$ cat src/rtl/alu_op_engine.sv
// ALU operation engine: pops {data_1, data_0, id, op} from FIFO_IN, executes
// ADD/SUB/AND or a shift-add MUL, and pushes {id, result} into FIFO_OUT.
module alu_op_engine #(
  parameter int DATA_SIZE      = 16,
  parameter int ID_SIZE        = 8,
  parameter int OPERATION_SIZE = 2,
  parameter int MUL_WIDTH      = 8,
  parameter int FIFO_IN_WIDTH  = 2*DATA_SIZE + ID_SIZE + OPERATION_SIZE,
  parameter int FIFO_OUT_WIDTH = ID_SIZE + DATA_SIZE + 1
) (
  input  logic                      clk,
  input  logic                      rst_n,
  input  logic [FIFO_IN_WIDTH-1:0]  fifo_in_data,
  input  logic                      fifo_in_empty,
  output logic                      fifo_in_r_en,
  input  logic                      fifo_out_full,
  output logic                      fifo_out_w_en,
  output logic [FIFO_OUT_WIDTH-1:0] fifo_out_data,
  output logic                      busy
);

  localparam int CNT_W = (MUL_WIDTH > 1) ? $clog2(MUL_WIDTH) : 1;
  localparam logic [CNT_W-1:0] CNT_LAST = CNT_W'(MUL_WIDTH - 1);

  localparam logic [OPERATION_SIZE-1:0] OP_ADD = OPERATION_SIZE'(0);
  localparam logic [OPERATION_SIZE-1:0] OP_SUB = OPERATION_SIZE'(1);
  localparam logic [OPERATION_SIZE-1:0] OP_AND = OPERATION_SIZE'(2);
  localparam logic [OPERATION_SIZE-1:0] OP_MUL = OPERATION_SIZE'(3);

  typedef enum logic [1:0] {IDLE, LOAD, EXEC, PUSH} state_t;

  state_t                    state;
  logic [OPERATION_SIZE-1:0] op_q;
  logic [ID_SIZE-1:0]        id_q;
  logic [DATA_SIZE-1:0]      a_q;
  logic [DATA_SIZE-1:0]      b_q;
  logic [DATA_SIZE:0]        acc_q;
  logic [CNT_W-1:0]          cnt_q;

  logic [DATA_SIZE:0] partial;
  logic [DATA_SIZE:0] mul_next;
  logic [DATA_SIZE:0] alu_result;
  logic               exec_done;

  always_comb begin
    // NOTE: every signal driven here gets a default first, so no latch is inferred.
    partial = '0;
    if (b_q[cnt_q]) begin
      partial = {{(DATA_SIZE + 1 - MUL_WIDTH){1'b0}}, a_q[MUL_WIDTH-1:0]} << cnt_q;
    end
    mul_next = acc_q + partial;

    unique case (op_q)
      OP_ADD:  alu_result = {1'b0, a_q} + {1'b0, b_q};
      OP_SUB:  alu_result = {1'b0, a_q} - {1'b0, b_q};
      OP_AND:  alu_result = {1'b0, a_q & b_q};
      default: alu_result = mul_next;
    endcase

    exec_done = (op_q != OP_MUL) || (cnt_q == CNT_LAST);
  end

  // NOTE: the pop strobe is qualified by rst_n so it drops the moment reset asserts,
  // even though the state register already sits in IDLE.
  assign fifo_in_r_en  = rst_n && (state == IDLE) && !fifo_in_empty;
  assign fifo_out_w_en = (state == PUSH) && !fifo_out_full;
  assign busy          = (state != IDLE);

  // NOTE: sequential state uses non-blocking assignments only, so every register
  // sees the pre-edge values of the others regardless of statement order.
  always_ff @(posedge clk or negedge rst_n) begin
    if (!rst_n) begin
      state         <= IDLE;
      op_q          <= '0;
      id_q          <= '0;
      a_q           <= '0;
      b_q           <= '0;
      acc_q         <= '0;
      cnt_q         <= '0;
      fifo_out_data <= '0;
    end else begin
      unique case (state)
        IDLE: begin
          if (!fifo_in_empty) state <= LOAD;
        end
        LOAD: begin
          op_q  <= fifo_in_data[0 +: OPERATION_SIZE];
          id_q  <= fifo_in_data[OPERATION_SIZE +: ID_SIZE];
          a_q   <= fifo_in_data[OPERATION_SIZE + ID_SIZE +: DATA_SIZE];
          b_q   <= fifo_in_data[OPERATION_SIZE + ID_SIZE + DATA_SIZE +: DATA_SIZE];
          acc_q <= '0;
          cnt_q <= '0;
          state <= EXEC;
        end
        EXEC: begin
          // The final MUL iteration folds its partial product straight into the output.
          if (exec_done) begin
            fifo_out_data <= {id_q, alu_result};
            state         <= PUSH;
          end else begin
            acc_q <= mul_next;
            cnt_q <= cnt_q + 1'b1;
          end
        end
        PUSH: begin
          if (!fifo_out_full) state <= IDLE;
        end
        default: state <= IDLE;
      endcase
    end
  end

endmodule

$ cat config.mk
export PLATFORM = ihp-sg13g2
export DESIGN_NAME = alu_op_engine
export DESIGN_NICKNAME = d
export VERILOG_FILES = /design/src/rtl/alu_op_engine.sv
export SDC_FILE = /design/constraint.sdc
export NUM_CORES = 1
export LEC_CHECK = 0
export CORE_MARGIN = 35
export CORE_UTILIZATION = 42
export DETAILED_ROUTE_END_ITERATION = 12
export DONT_BUFFER_PORTS = 1
export GPL_ROUTABILITY_DRIVEN = 0
export GPL_TIMING_DRIVEN = 0
export PLACE_DENSITY = 0.55
export SLEW_MARGIN = 15
export SYNTH_ARGS = -nofsm -noshare
export SYNTH_HDL_FRONTEND = slang
export SYNTH_SLANG_ARGS = --single-unit
$ cat constraint.sdc
create_clock -name clk -period 3.7 [get_ports clk]
set_clock_uncertainty 0.2 [all_clocks]
set_input_delay 0.185 -clock clk [delete_from_list [all_inputs] [get_ports clk]]
set_output_delay 0.185 -clock clk [all_outputs]
set_load 0.02 [all_outputs]
Yosys cells after proc, flatten, opt, wreduce, memory -nomap -nowiden --
Index checks and enable logic that the tools add are counted.
Cells by class: magnitude comparators 1, multiplexer cells 12, reduce and logical (&&, ||, !) cells 13, shifts and indexed selects 1, bitwise gates (word level) 1, add/subtract/negate cells 4, equality and inequality tests 11
Operators by type and width (number):
- $pmux 17 s3 | 1
- $mux 17 | 2
- $pmux 17 s2 | 1
- $add 16x16->17 | 1
- $add 17x17->17 | 1
- $shl 8x3->17 | 1
- $sub 16x16->17 | 1
- $and 16x16->16 | 1
- $ne 2x2->1 const B | 5
- $pmux 2 s4 | 1
- $eq 2x2->1 const B | 3
- $mux 2 | 3
- $pmux 3 s2 | 1
- $lt 3x5->1 const B | 1
- $eq 2x1->1 const B | 2
- $logic_not 2->1 | 2
- $reduce_and 2->1 | 2
- $reduce_bool 2->1 | 2
- $add 3x1->3 const B | 1
- $bmux 1 s3 | 1
- $eq 3x3->1 const B | 1
- $logic_and 1x1->1 | 3
- $mux 3 | 1
- $reduce_and 3->1 | 1
- other kinds (3) | 4
Storage, ports and cells: output and inout port bits 28, word-level logic and storage cells 51, flip-flop bits (word level) 89, bits of input ports 46

Logic depth before layout (Yosys ltp) --
Gate-level depths: netlist of run 1.
word-level depth 6, gate-level depth with buffers 16, mapped depth without buffers 12

Worst setup path before layout of run 1 --
No wires, ideal clock.
path kind reg2reg, start point register cnt_q[0], end point register acc_q[16], setup slack 1.138 ns, data required time 3.378 ns, path buffers 2, arrival time 2.241 ns, period minus slack after synthesis 2.562 ns, setup time 0.122 ns, stages on the path, launching flop included 15, cell sequence dfrbpq_1 > buf_16 > mux2_2 > buf_8 > and2_2 > a221oi_1 > xnor2_1 > or3_2 > nor2_2 > a21oi_2 > o21ai_1 > a221oi_1 > o21ai_1 > and3_1 > mux2_1
Between the ends: word-level cells in the longest chain between the ends 6, elaborated cells on any way between the ends 11, classes of those cells add/sub: 1; eq/ne: 2; shift: 1; mux: 5; reduce/logical: 2
RTL lines:
- start, declared | line 38 | logic [CNT_W-1:0] cnt_q;
- start signal, assigned | line 102 | cnt_q <= cnt_q + 1'b1;
- $bmux 1 s3 | line 48 | if (b_q[cnt_q]) begin
- $mux 1 (not written as such) | line 48
- $mux 17 | line 48
- $add 17x17->17 | line 51 | mul_next = acc_q + partial;
- $mux 17 | line 97 | if (exec_done) begin
- $pmux 17 s2 | line 82 | unique case (state)
- end signal, assigned | line 101 | acc_q <= mul_next;
- end, declared | line 37 | logic [DATA_SIZE:0] acc_q;
Parallel ways exist; a longest one is shown, timed or not. The select of a mux whose other input is x is not followed. A chain may end at the register's enable or synchronous reset.

Worst setup path in the final report of run 1 --
start point register cnt_q[0], end point register fifo_out_data[14]
Between the ends: word-level cells in the longest chain between the ends 5, elaborated cells on any way between the ends 9, classes of those cells add/sub: 1; eq/ne: 1; shift: 1; mux: 4; reduce/logical: 2
RTL lines:
- $bmux 1 s3 | line 48
- $mux 1 (not written as such) | line 48
- $mux 17 | line 48
- $add 17x17->17 | line 51
- $pmux 17 s3 | line 53 | unique case (op_q)
- end signal, assigned | line 98 | fifo_out_data <= {id_q, alu_result};
- end, declared | line 18 | output logic [FIFO_OUT_WIDTH-1:0] fifo_out_data,
Parallel ways exist; a longest one is shown, timed or not. The select of a mux whose other input is x is not followed.

==> flow_metrics.py, run 1 <==
metrics = {
    "run_status": {
        "status": "finished, violations left",
        "violations": "max-fanout violations",
    },
    "cells_and_area": {
        "final_cells": 1081,
        "antenna_cells": 0,
        "syn_to_final_growth_pct": 15.41,
        "nets": 1122,
        "drive_gt1_share_pct": 5.643,
        "final_util_pct": 49.43,
        "n_fill_cell": 1876,
    },
    "place": {
        "dp.cells": 996,
        "hpwl_mm": 26.55,
        "dp_slack_ns": 0.4385,
        "io_buffers": 0,
    },
    "worst_setup_path": {
        "worstPathRequired_ns": 3.68,
        "crit_fanout": 8,
        "startpoint": "cnt_q[0]$_DFFE_PN0P_",
        "endpoint_kind": "flip-flop",
        "cp.arrival_ns": 3.28,
        "worstReg2RegStart": "cnt_q[0]$_DFFE_PN0P_",
        "critPathLaunchType": "flip-flop",
        "criticalPathCategory": "flip-flop to flip-flop",
    },
    "power": {
        "total_leakage_power_nw": 1055,
        "powerDensity_nw_per_um2": 453.0,
        "vdd_drop_max_mv": 6.038,
    },
    "timing": {
        "rsz0062_at_grt": "false",
        "setup_ws_ns": 0.3990,
        "final_max_slew_viol_count": 0,
        "setup_tns_ns": 0,
        "hold_viol": 0,
        "min_period_ns": 3.301,
        "hold_ws_ns": 0.08838,
        "drv_fanout": 1,
        "post-route-period-util_pct": 89.22,
        "max_freq_mhz": 302.9,
        "slew_headroom_pct": 79.78,
        "setup_violations": 0,
        "tightestPinTransition_ns": 0.5071,
    },
    "detailed_routing": {
        "drc_errors": 0,
        "drt-initial-drc-count": 364,
        "vias": 7097,
        "vias_per_cell": 6.565,
        "finalWirelength_mm": 34.61,
        "postRouteAntennaNets": 0,
        "dr.pass1.iters": 4,
        "post_drt_wl_per_cell_um": 32.01,
    },
    "yosys": {
        "yosysTopAreaCell": "dfrbpq_1",
        "synthCells": 943,
        "syn_area_per_cell_um2": 13.99,
        "yosysTopAreaCellShare_pct": 33.06,
        "synthTopCellsByCount": "89 x dfrbpq_1, 85 x o21ai_1, 79 x nand2_1",
        "synth_warnings": 1,
        "ys_dominant_reg_cell": "dfrbpq_1",
        "synth.most_common_cell": "dfrbpq_1",
        "synthTopCellsByArea": "dfrbpq_1 33%, mux2_1 7.6%, o21ai_1 5.8%, xnor2_1 5.2%, a21oi_1 4.4%",
        "synth-seq-cells": 89,
        "syn_nets": 989,
        "yosysUniqueCellTypes": 39,
        "ys_seq_area_share_pct": 33.06,
        "netlist_area_um2": 13190,
    },
    "global_route": {
        "overflow": 0,
        "grt_pass1_vias": 6921,
        "grtUsageTotal_pct": 7.244,
        "grt_pass1_wl_mm": 50.38,
        "grt_max_degree": 90,
        "antenna_found_initial": 0,
    },
    "die": {
        "nWellTaps": 0,
        "die_width_um": 247.2,
        "die_area_um2": 61120,
        "die_h_um": 247.2,
        "io_pins": 74,
        "rows": 46,
        "start_util_pct": 42.83,
        "core_area_um2": 30800,
    },
    "clocking": {
        "clk_pin_slew_ns": 0.03,
        "insertion_delay_ns": 0.31,
        "cts_resized": 0,
        "post-cts-setup-buffers": 0,
        "h-tree-depth": 4,
        "hold_buffers": 46,
        "cts_tree": "done",
        "clock-sinks": 89,
        "cts.path.max_buffers": 2,
        "cts-root-buf": "buf_8",
        "cts_buffers": 17,
    },
    "worst_hold_path": {
        "hold_path_class": "flip-flop to flip-flop",
        "min_from": "acc_q[8]$_DFFE_PN0P_",
    },
    "job": {
        "max_cap_violations": 0,
    },
}
[cells in the final DEF, fill, tap and decap left out, types with 6 or more instances in the layout]
cell type and n:
nand4_1 10, nor2b_1 15, dfrbpq_1 89, xnor2_1 47
mux2_1 55, a22oi_1 25, buf_1 131, nand3_1 48
xor2_1 18, a221oi_1 18, nor3_1 28, a21oi_1 64
and3_1 6, nand3b_1 6, a21o_1 26, buf_2 8
dlygate4sd3_1 46, nor4_1 13, and2_1 36, buf_4 15
o21ai_1 85, nand2b_1 23, inv_1 51, nand2_1 79
or2_1 16, buf_16 19, nor2_1 69
[worst max-delay path, stage by stage, from the launching register on]
cell,delay [ns]
dfrbpq_1,0.21
buf_16,0.10
buf_4,0.09
buf_1,0.19
buf_4,0.16
buf_1,0.21
mux2_1,0.24
nand3_1,0.06
nand3_1,0.09
buf_1,0.11
buf_1,0.14
a22oi_1,0.14
a221oi_1,0.11
nor4_1,0.25
and2_1,0.14
o21ai_1,0.12
a21oi_2,0.15
xnor2_1,0.17
mux2_1,0.22
a22oi_1,0.08
[flip-flops by register name, indices dropped and copies added, names as in the netlist]
register / cells
fifo_out_data: 25
acc_q: 17
a_q: 16
b_q: 16
id_q: 8
cnt_q: 3
op_q: 2
state: 2
[final timing paths]
kind / to / slack, ns / cells after the start
worst max-delay path: fifo_out_data[14]$_DFFE_PN0P_ / 0.40 / 19
worst min-delay path: acc_q[8]$_DFFE_PN0P_ / 0.09 / 2
worst max register to register: fifo_out_data[14]$_DFFE_PN0P_ / 0.40 / 19
worst min register to register: acc_q[8]$_DFFE_PN0P_ / 0.09 / 2
max in group asynchronous: acc_q[16]$_DFFE_PN0P_ / 2.06 / 5
min in group asynchronous: fifo_out_data[8]$_DFFE_PN0P_ / 0.42 / 2
[layer usage]
| metal | global-route usage, % | vias to the layer above | routed length [um] |
|---|---|---|---|
| Metal5 | 0 | - | 0 |
| Metal4 | 0 | 0 | 1242 |
| Metal3 | 11.94 | 195 | 15810 |
| Metal2 | 17.58 | 3304 | 17560 |
| Metal1 | - | 3598 | - |
[stage by stage]
stage               cell area (um2)  power (mW)
floorplan                     13190       4.840
global placement              13190       5.680
detailed placement            13580       5.838
CTS                           15110       6.904
global route                  15220       7.354
finish                        15220       6.896
[cell type report]
cell class	count	area [um2]	share of cell area, %
inverter	44	239.5	1.573
sequential	89	4360	28.64
buffer	92	954.4	6.269
timing repair buffer	114	1245	8.176
clock buffer	17	749.3	4.923
multi-input combinational	718	7637	50.17
clock inverter	7	38.10	0.2503
[cells by family (layout without fill, tap and decap cells)]
group / Yosys count / after routing / synth area share [%]
xor gates and xnor gates: 65 / 65 / 7.153
and+or+nand+nor: 371 / 371 / 24.83
DFF: 89 / 89 / 33.06
muxes: 62 / 62 / 8.900
buffers and inverters: 136 / 274 / 9.052
AOI/OAI and AO/OA: 220 / 220 / 17.01
[power by group]
part	internal, mW	total [mW]	switching (mW)
registers	1.89	2.15	0.262
clock network	0.653	0.984	0.330
logic	1.63	3.76	2.13
Note: power is estimated with default switching activity, not from simulation.
==> run 2, diff against run 1 <==
CORE_UTILIZATION = 50   (was 42)
PLACE_DENSITY = 0.64   (was 0.55)
==> run 2 against run 1 <==
The flow still finishes with violations (max-fanout violations). Worst setup slack better by 0.11 ns. Non-clock buffer count increased by 2. Utilization rose by 9.7 points. Via count up 1.5%. Total power down 0.39%. Global-route usage up 0.66 points. First-iteration DRC count increased by 18%. Sequential share of layout area hardly changed. Clock-buffer cell count stayed put. Wire length decreased by 2.7%. Highest routed layer is now Metal5.
==> flow_metrics.py, run 2 (synthesis gave the netlist of run 1 again) <==
metrics = {
    "power": {
        "fin_total_pwr_mw": 6.869,
        "total_leakage_power_nw": 750.9,
        "vdd_drop_max_mv": 9.711,
        "powerDensity_nw_per_um2": 450.8,
    },
    "place": {
        "dp.cells": 996,
        "hpwl_mm": 25.58,
        "io_buffers": 0,
        "dp_slack_ns": 0.5578,
        "placed_area_um2": 13580,
    },
    "job": {
        "max_cap_violations": 0,
    },
    "detailed_routing": {
        "postRouteAntennaNets": 0,
        "post_drt_wl_per_cell_um": 31.08,
        "finalWirelength_mm": 33.66,
        "drc_errors": 0,
        "route.metal3.wl_mm": 15.33,
        "wl_metal4_mm": 1.642,
        "vias_per_cell": 6.649,
        "vias": 7201,
        "wl_metal2_mm": 16.65,
        "dr.pass1.iters": 4,
        "drt-initial-drc-count": 429,
    },
    "cells_and_area": {
        "regMostFlops": "fifo_out_data",
        "nets": 1124,
        "antenna_cells": 0,
        "drive_gt1_share_pct": 5.633,
        "design_area_um2": 15240,
        "largest_register_ff_count": 25,
        "final_cells": 1083,
        "final_common_cell": "buf_1",
        "mostFrequentLayoutCells": "133 x buf_1, 89 x dfrbpq_1, 85 x o21ai_1",
        "final_util_pct": 59.16,
        "syn_to_final_growth_pct": 15.52,
        "top_regs": "fifo_out_data x25, acc_q x17",
    },
    "timing": {
        "setup_tns_ns": 0,
        "rsz0062_at_grt": "false",
        "drv_fanout": 1,
        "min_period_ns": 3.194,
        "setup_ws_ns": 0.5058,
        "hold_ws_ns": 0.08572,
        "max_freq_mhz": 313.1,
        "final_max_slew_viol_count": 0,
        "setup_violations": 0,
        "tightestPinTransition_ns": 0.5284,
        "hold_viol": 0,
        "slew_headroom_pct": 78.93,
        "post-route-period-util_pct": 86.33,
    },
    "global_route": {
        "grtUsageTotal_pct": 7.903,
        "grt_pass1_vias": 7039,
        "antenna_found_initial": 0,
        "grt_max_degree": 90,
        "grt_pass1_wl_mm": 49.34,
        "overflow": 0,
    },
    "die": {
        "die_area_um2": 54020,
        "rows": 42,
        "core_area_um2": 25760,
        "start_util_pct": 51.21,
        "die_width_um": 232.4,
        "nWellTaps": 0,
        "io_pins": 74,
        "die_h_um": 232.4,
    },
    "worst_setup_path": {
        "critPathLaunchType": "flip-flop",
        "crit_fanout": 8,
        "cpMostUsedCell": "buf_1",
        "cp_slowest_stage_delay_ns": 0.24,
        "endpoint_kind": "flip-flop",
        "crit_slowest_cell": "mux2_1",
        "cp.arrival_ns": 3.17,
        "criticalPathCategory": "flip-flop to flip-flop",
        "crit_chain": "buf_16 > buf_4 > buf_1 > buf_4 > buf_1 > mux2_1 > nand3_1 > nand3_1 > buf_1 > buf_1 > a22oi_1 > a221oi_1 > nor4_1 > and2_1 > o21ai_1 > a21oi_2 > xnor2_1 > mux2_1 > a22oi_1",
        "worstPathRequired_ns": 3.68,
    },
    "worst_hold_path": {
        "hold_path_class": "flip-flop to flip-flop",
    },
    "clocking": {
        "cts_tree": "done",
        "cts.path.max_buffers": 2,
        "clock-sinks": 89,
        "cts_buffers": 17,
        "insertion_delay_ns": 0.30,
        "h-tree-depth": 4,
        "clk_pin_slew_ns": 0.03,
        "cts_resized": 0,
        "post-cts-setup-buffers": 0,
        "cts-root-buf": "buf_8",
    },
    "run_status": {
        "status": "finished, violations left",
        "violations": "max-fanout violations",
    },
}
## run 2: cell count changes in the layout (fill, tap and decap cells not counted), sizes merged
| cell | before | now |
|---|---|---|
| buf | 177 | 179 |
## run 2: power by group
group / total, mW / switching, mW / internal, mW
combinational: 3.75 / 2.12 / 1.63
clock: 0.972 / 0.319 / 0.653
sequential: 2.15 / 0.256 / 1.89
total: 6.87 / 2.69 / 4.18
## run 2: final cells by class
type | count | area [um2]
buffer | 92 | 954.4
clock inverter | 7 | 38.10
clock buffer | 17 | 749.3
inverter | 44 | 239.5
timing repair buffer | 116 | 1259
sequential | 89 | 4360
fill | 1425 | 10520
multi-input combinational | 718 | 7637
## run 2: worst max-delay path, delay by kind of cell (launching register included)
kind                      cells  cell delay, ns
buffers and inverters         7            0.97
AOI/OAI and AO/OA             5            0.59
and+or+nand+nor               4            0.46
muxes                         2            0.46
DFF                           1            0.21
xor gates and xnor gates      1            0.18
## run 2: repair_timing
action,CTS,global route
endpoints found under the setup margin,0,0
hold buffers,46,0
endpoints found under the hold margin,133,0
## run 2: final timing paths
check | start | to | slack [ns] | cells past startpoint
hold / removal | acc_q[8]$_DFFE_PN0P_ | acc_q[8]$_DFFE_PN0P_ | 0.09 | 2
setup reg to reg | cnt_q[0]$_DFFE_PN0P_ | fifo_out_data[14]$_DFFE_PN0P_ | 0.51 | 19
hold reg to reg | acc_q[8]$_DFFE_PN0P_ | acc_q[8]$_DFFE_PN0P_ | 0.09 | 2
setup / recovery | cnt_q[0]$_DFFE_PN0P_ | fifo_out_data[14]$_DFFE_PN0P_ | 0.51 | 19
min in group asynchronous | rst_n | acc_q[7]$_DFFE_PN0P_ | 0.61 | 3
max in group asynchronous | rst_n | fifo_out_data[10]$_DFFE_PN0P_ | 1.90 | 6
## run 2: per-layer routing
metal | share of wire, % | global-route usage, % | up-vias
Metal1 | - | - | 3596
Metal2 | 49 | 19.28 | 3344
Metal3 | 46 | 12.84 | 255
Metal4 | 4.9 | 0.1175 | 6
Metal5 | 0.089 | 0 | -
==> run 3, diff against run 2 <==
PLACE_DENSITY = 0.62   (was 0.64)
==> run 3 against run 2 <==
The run still ends with max-fanout violations unresolved. Die area unchanged. Worst hold slack got worse by 0.00058 ns. Sequential power about the same. Total power increased by 0.20%. Worst setup slack got worse by 0.14 ns.
==> flow_metrics.py, run 3 (synthesis gave the netlist of run 1 again) <==
metrics = {
    "worst_hold_path": {
        "hold_path_class": "flip-flop to flip-flop",
        "hold_end": "acc_q[8]$_DFFE_PN0P_",
        "holdPathStages": 2,
        "min_from": "acc_q[8]$_DFFE_PN0P_",
    },
    "die": {
        "nWellTaps": 0,
        "core_area_um2": 25760,
        "die_area_um2": 54020,
        "start_util_pct": 51.21,
        "rows": 42,
        "io_pins": 74,
        "die_h_um": 232.4,
        "die_width_um": 232.4,
    },
    "global_route": {
        "overflow": 0,
        "grt_pass1_vias": 6960,
        "antenna_found_initial": 0,
        "grtUsageTotal_pct": 8.053,
        "grt_pass1_wl_mm": 50.27,
        "grt_max_degree": 90,
    },
    "timing": {
        "setup_tns_ns": 0,
        "min_period_ns": 3.334,
        "slew_headroom_pct": 78.21,
        "post-route-period-util_pct": 90.10,
        "setup_violations": 0,
        "rsz0062_at_grt": "false",
        "setup_ws_ns": 0.3663,
        "final_max_slew_viol_count": 0,
        "tightestPinTransition_ns": 0.5462,
        "hold_viol": 0,
        "max_freq_mhz": 300.0,
        "drv_fanout": 1,
    },
    "worst_setup_path": {
        "worstReg2RegEnd": "fifo_out_data[14]$_DFFE_PN0P_",
        "endpoint_kind": "flip-flop",
        "crit_slowest_cell": "mux2_1",
        "ff2ff_setup_slack_ns": 0.37,
        "cp.arrival_ns": 3.30,
        "criticalPathCategory": "flip-flop to flip-flop",
        "rr_worst_depth": 19,
        "worstPathRequired_ns": 3.67,
        "cp_slowest_stage_delay_ns": 0.25,
        "critPathLaunchType": "flip-flop",
        "crit_fanout": 8,
        "path_buf_inv": 7,
        "crit_chain": "buf_16 > buf_4 > buf_1 > buf_4 > buf_1 > mux2_1 > nand3_1 > nand3_1 > buf_1 > buf_1 > a22oi_1 > a221oi_1 > nor4_1 > and2_1 > o21ai_1 > a21oi_2 > xnor2_1 > mux2_1 > a22oi_1",
        "cpLargestDelayFamily": "buffers and inverters",
        "worstReg2RegStart": "cnt_q[0]$_DFFE_PN0P_",
        "cpMostUsedCell": "buf_1",
    },
    "detailed_routing": {
        "dr.pass1.iters": 5,
        "vias": 7399,
        "postRouteAntennaNets": 0,
        "vias_per_cell": 6.845,
        "post_drt_wl_per_cell_um": 31.92,
        "finalWirelength_mm": 34.50,
        "drt-initial-drc-count": 456,
        "drc_errors": 0,
    },
    "clocking": {
        "clock-sinks": 89,
        "insertion_delay_ns": 0.30,
        "post-cts-setup-buffers": 0,
        "cts.path.max_buffers": 2,
        "cts-root-buf": "buf_8",
        "cts_tree": "done",
        "h-tree-depth": 4,
        "cts_buffers": 17,
        "clk_pin_slew_ns": 0.03,
    },
    "power": {
        "swShare_pct": 39.34,
        "powerDensity_nw_per_um2": 452.2,
        "vdd_drop_max_mv": 7.267,
        "p_switching_mw": 2.708,
        "pwr-share-comb_pct": 54.5,
        "p_int_mw": 4.174,
        "power.share.sequential_pct": 31.3,
        "total_leakage_power_nw": 754.3,
        "clkPwrFrac_pct": 14.2,
    },
    "cells_and_area": {
        "nets": 1122,
        "antenna_cells": 0,
        "largest_register_ff_count": 25,
        "n_fill_cell": 1399,
        "register_area_um2": 4360,
        "multiInputGateArea_um2": 7637,
        "final_common_cell": "buf_1",
        "top_regs": "fifo_out_data x25, acc_q x17",
        "regMostFlops": "fifo_out_data",
        "final_cells": 1081,
        "syn_to_final_growth_pct": 15.41,
        "mostFrequentLayoutCells": "131 x buf_1, 89 x dfrbpq_1, 85 x o21ai_1",
        "drive_gt1_share_pct": 5.643,
    },
    "run_status": {
        "status": "finished, violations left",
        "violations": "max-fanout violations",
    },
    "place": {
        "hpwl_mm": 26.33,
        "dp.cells": 996,
        "dp_slack_ns": 0.4656,
        "io_buffers": 0,
    },
    "job": {
        "max_cap_violations": 0,
    },
}
run 3: cell types whose count changed in the layout (fill, tap and decap cells not counted), sizes merged:
cell  previous run  this run
buf            179       177
run 3: final cells by class:
cell class	count	area share, %
clock buffers	17	4.923
repair buffers	114	8.176
clock inverters	7	0.2503
flip-flops and latches	89	28.64
plain buffers	92	6.269
multi-input cells	718	50.17
inverters	44	1.573
run 3: worst max path at each step:
stage                               startpoint                       endpoint  slack (ns)  cells past startpoint
after floorplan           cnt_q[0]$_DFFE_PN0P_          acc_q[16]$_DFFE_PN0P_        1.14                     14
after global placement    cnt_q[0]$_DFFE_PN0P_          acc_q[16]$_DFFE_PN0P_        0.82                     14
after detailed placement  cnt_q[0]$_DFFE_PN0P_  fifo_out_data[14]$_DFFE_PN0P_        0.47                     19
after CTS                 cnt_q[0]$_DFFE_PN0P_  fifo_out_data[14]$_DFFE_PN0P_        0.45                     19
after global routing      cnt_q[0]$_DFFE_PN0P_  fifo_out_data[14]$_DFFE_PN0P_        0.17                     19
final                     cnt_q[0]$_DFFE_PN0P_  fifo_out_data[14]$_DFFE_PN0P_        0.37                     19
run 3: what timing repair did:
item,CTS,global route
endpoints found under the hold margin,133,0
hold buffers,46,0
resized for setup,0,0
run 3: power by group through the flow:
stage               Clock, mW  Sequential (mW)  Combinational (mW)
detailed placement          0             2.18                3.62
finish                  0.976             2.16                3.75
CTS                     0.990             2.17                3.70
global route             1.03             2.19                4.09
global placement            0             2.17                3.41
floorplan                   0             2.09                2.75
run 3: worst min-delay path, delay by kind of cell (launching register included):
kind | cells | cell delay, ns
simple gates | 1 | 0.04
compound gates | 1 | 0.04
flops | 1 | 0.18
run 3: metrics by stage:
| step | power (mW) | instance area [um2] | hold slack (ns) | util, % |
|---|---|---|---|---|
| 6_report | 6.883 | 15220 | 0.08514 | 59.10 |
| 5_1_grt | 7.318 | 15220 | 0.1120 | 59.10 |
| 4_1_cts | 6.861 | 15110 | 0.08627 | 58.68 |
| 3_5_place_dp | 5.796 | 13580 | 0.07759 | 52.71 |
| 3_3_place_gp | 5.574 | 13190 | 0.08078 | 51.21 |
| 2_1_floorplan | 4.840 | 13190 | 0.06237 | - |
run 3: per-layer routing:
| layer | track usage (%) | share of wire (%) | up-vias | wire (um) |
|---|---|---|---|---|
| Metal2 | 20.21 | 50 | 3445 | 17080 |
| Metal1 | - | - | 3609 | - |
| Metal5 | 0 | 0.017 | - | 6 |
| Metal3 | 12.47 | 44 | 343 | 15110 |
| Metal4 | 0.3290 | 6.7 | 2 | 2300 |
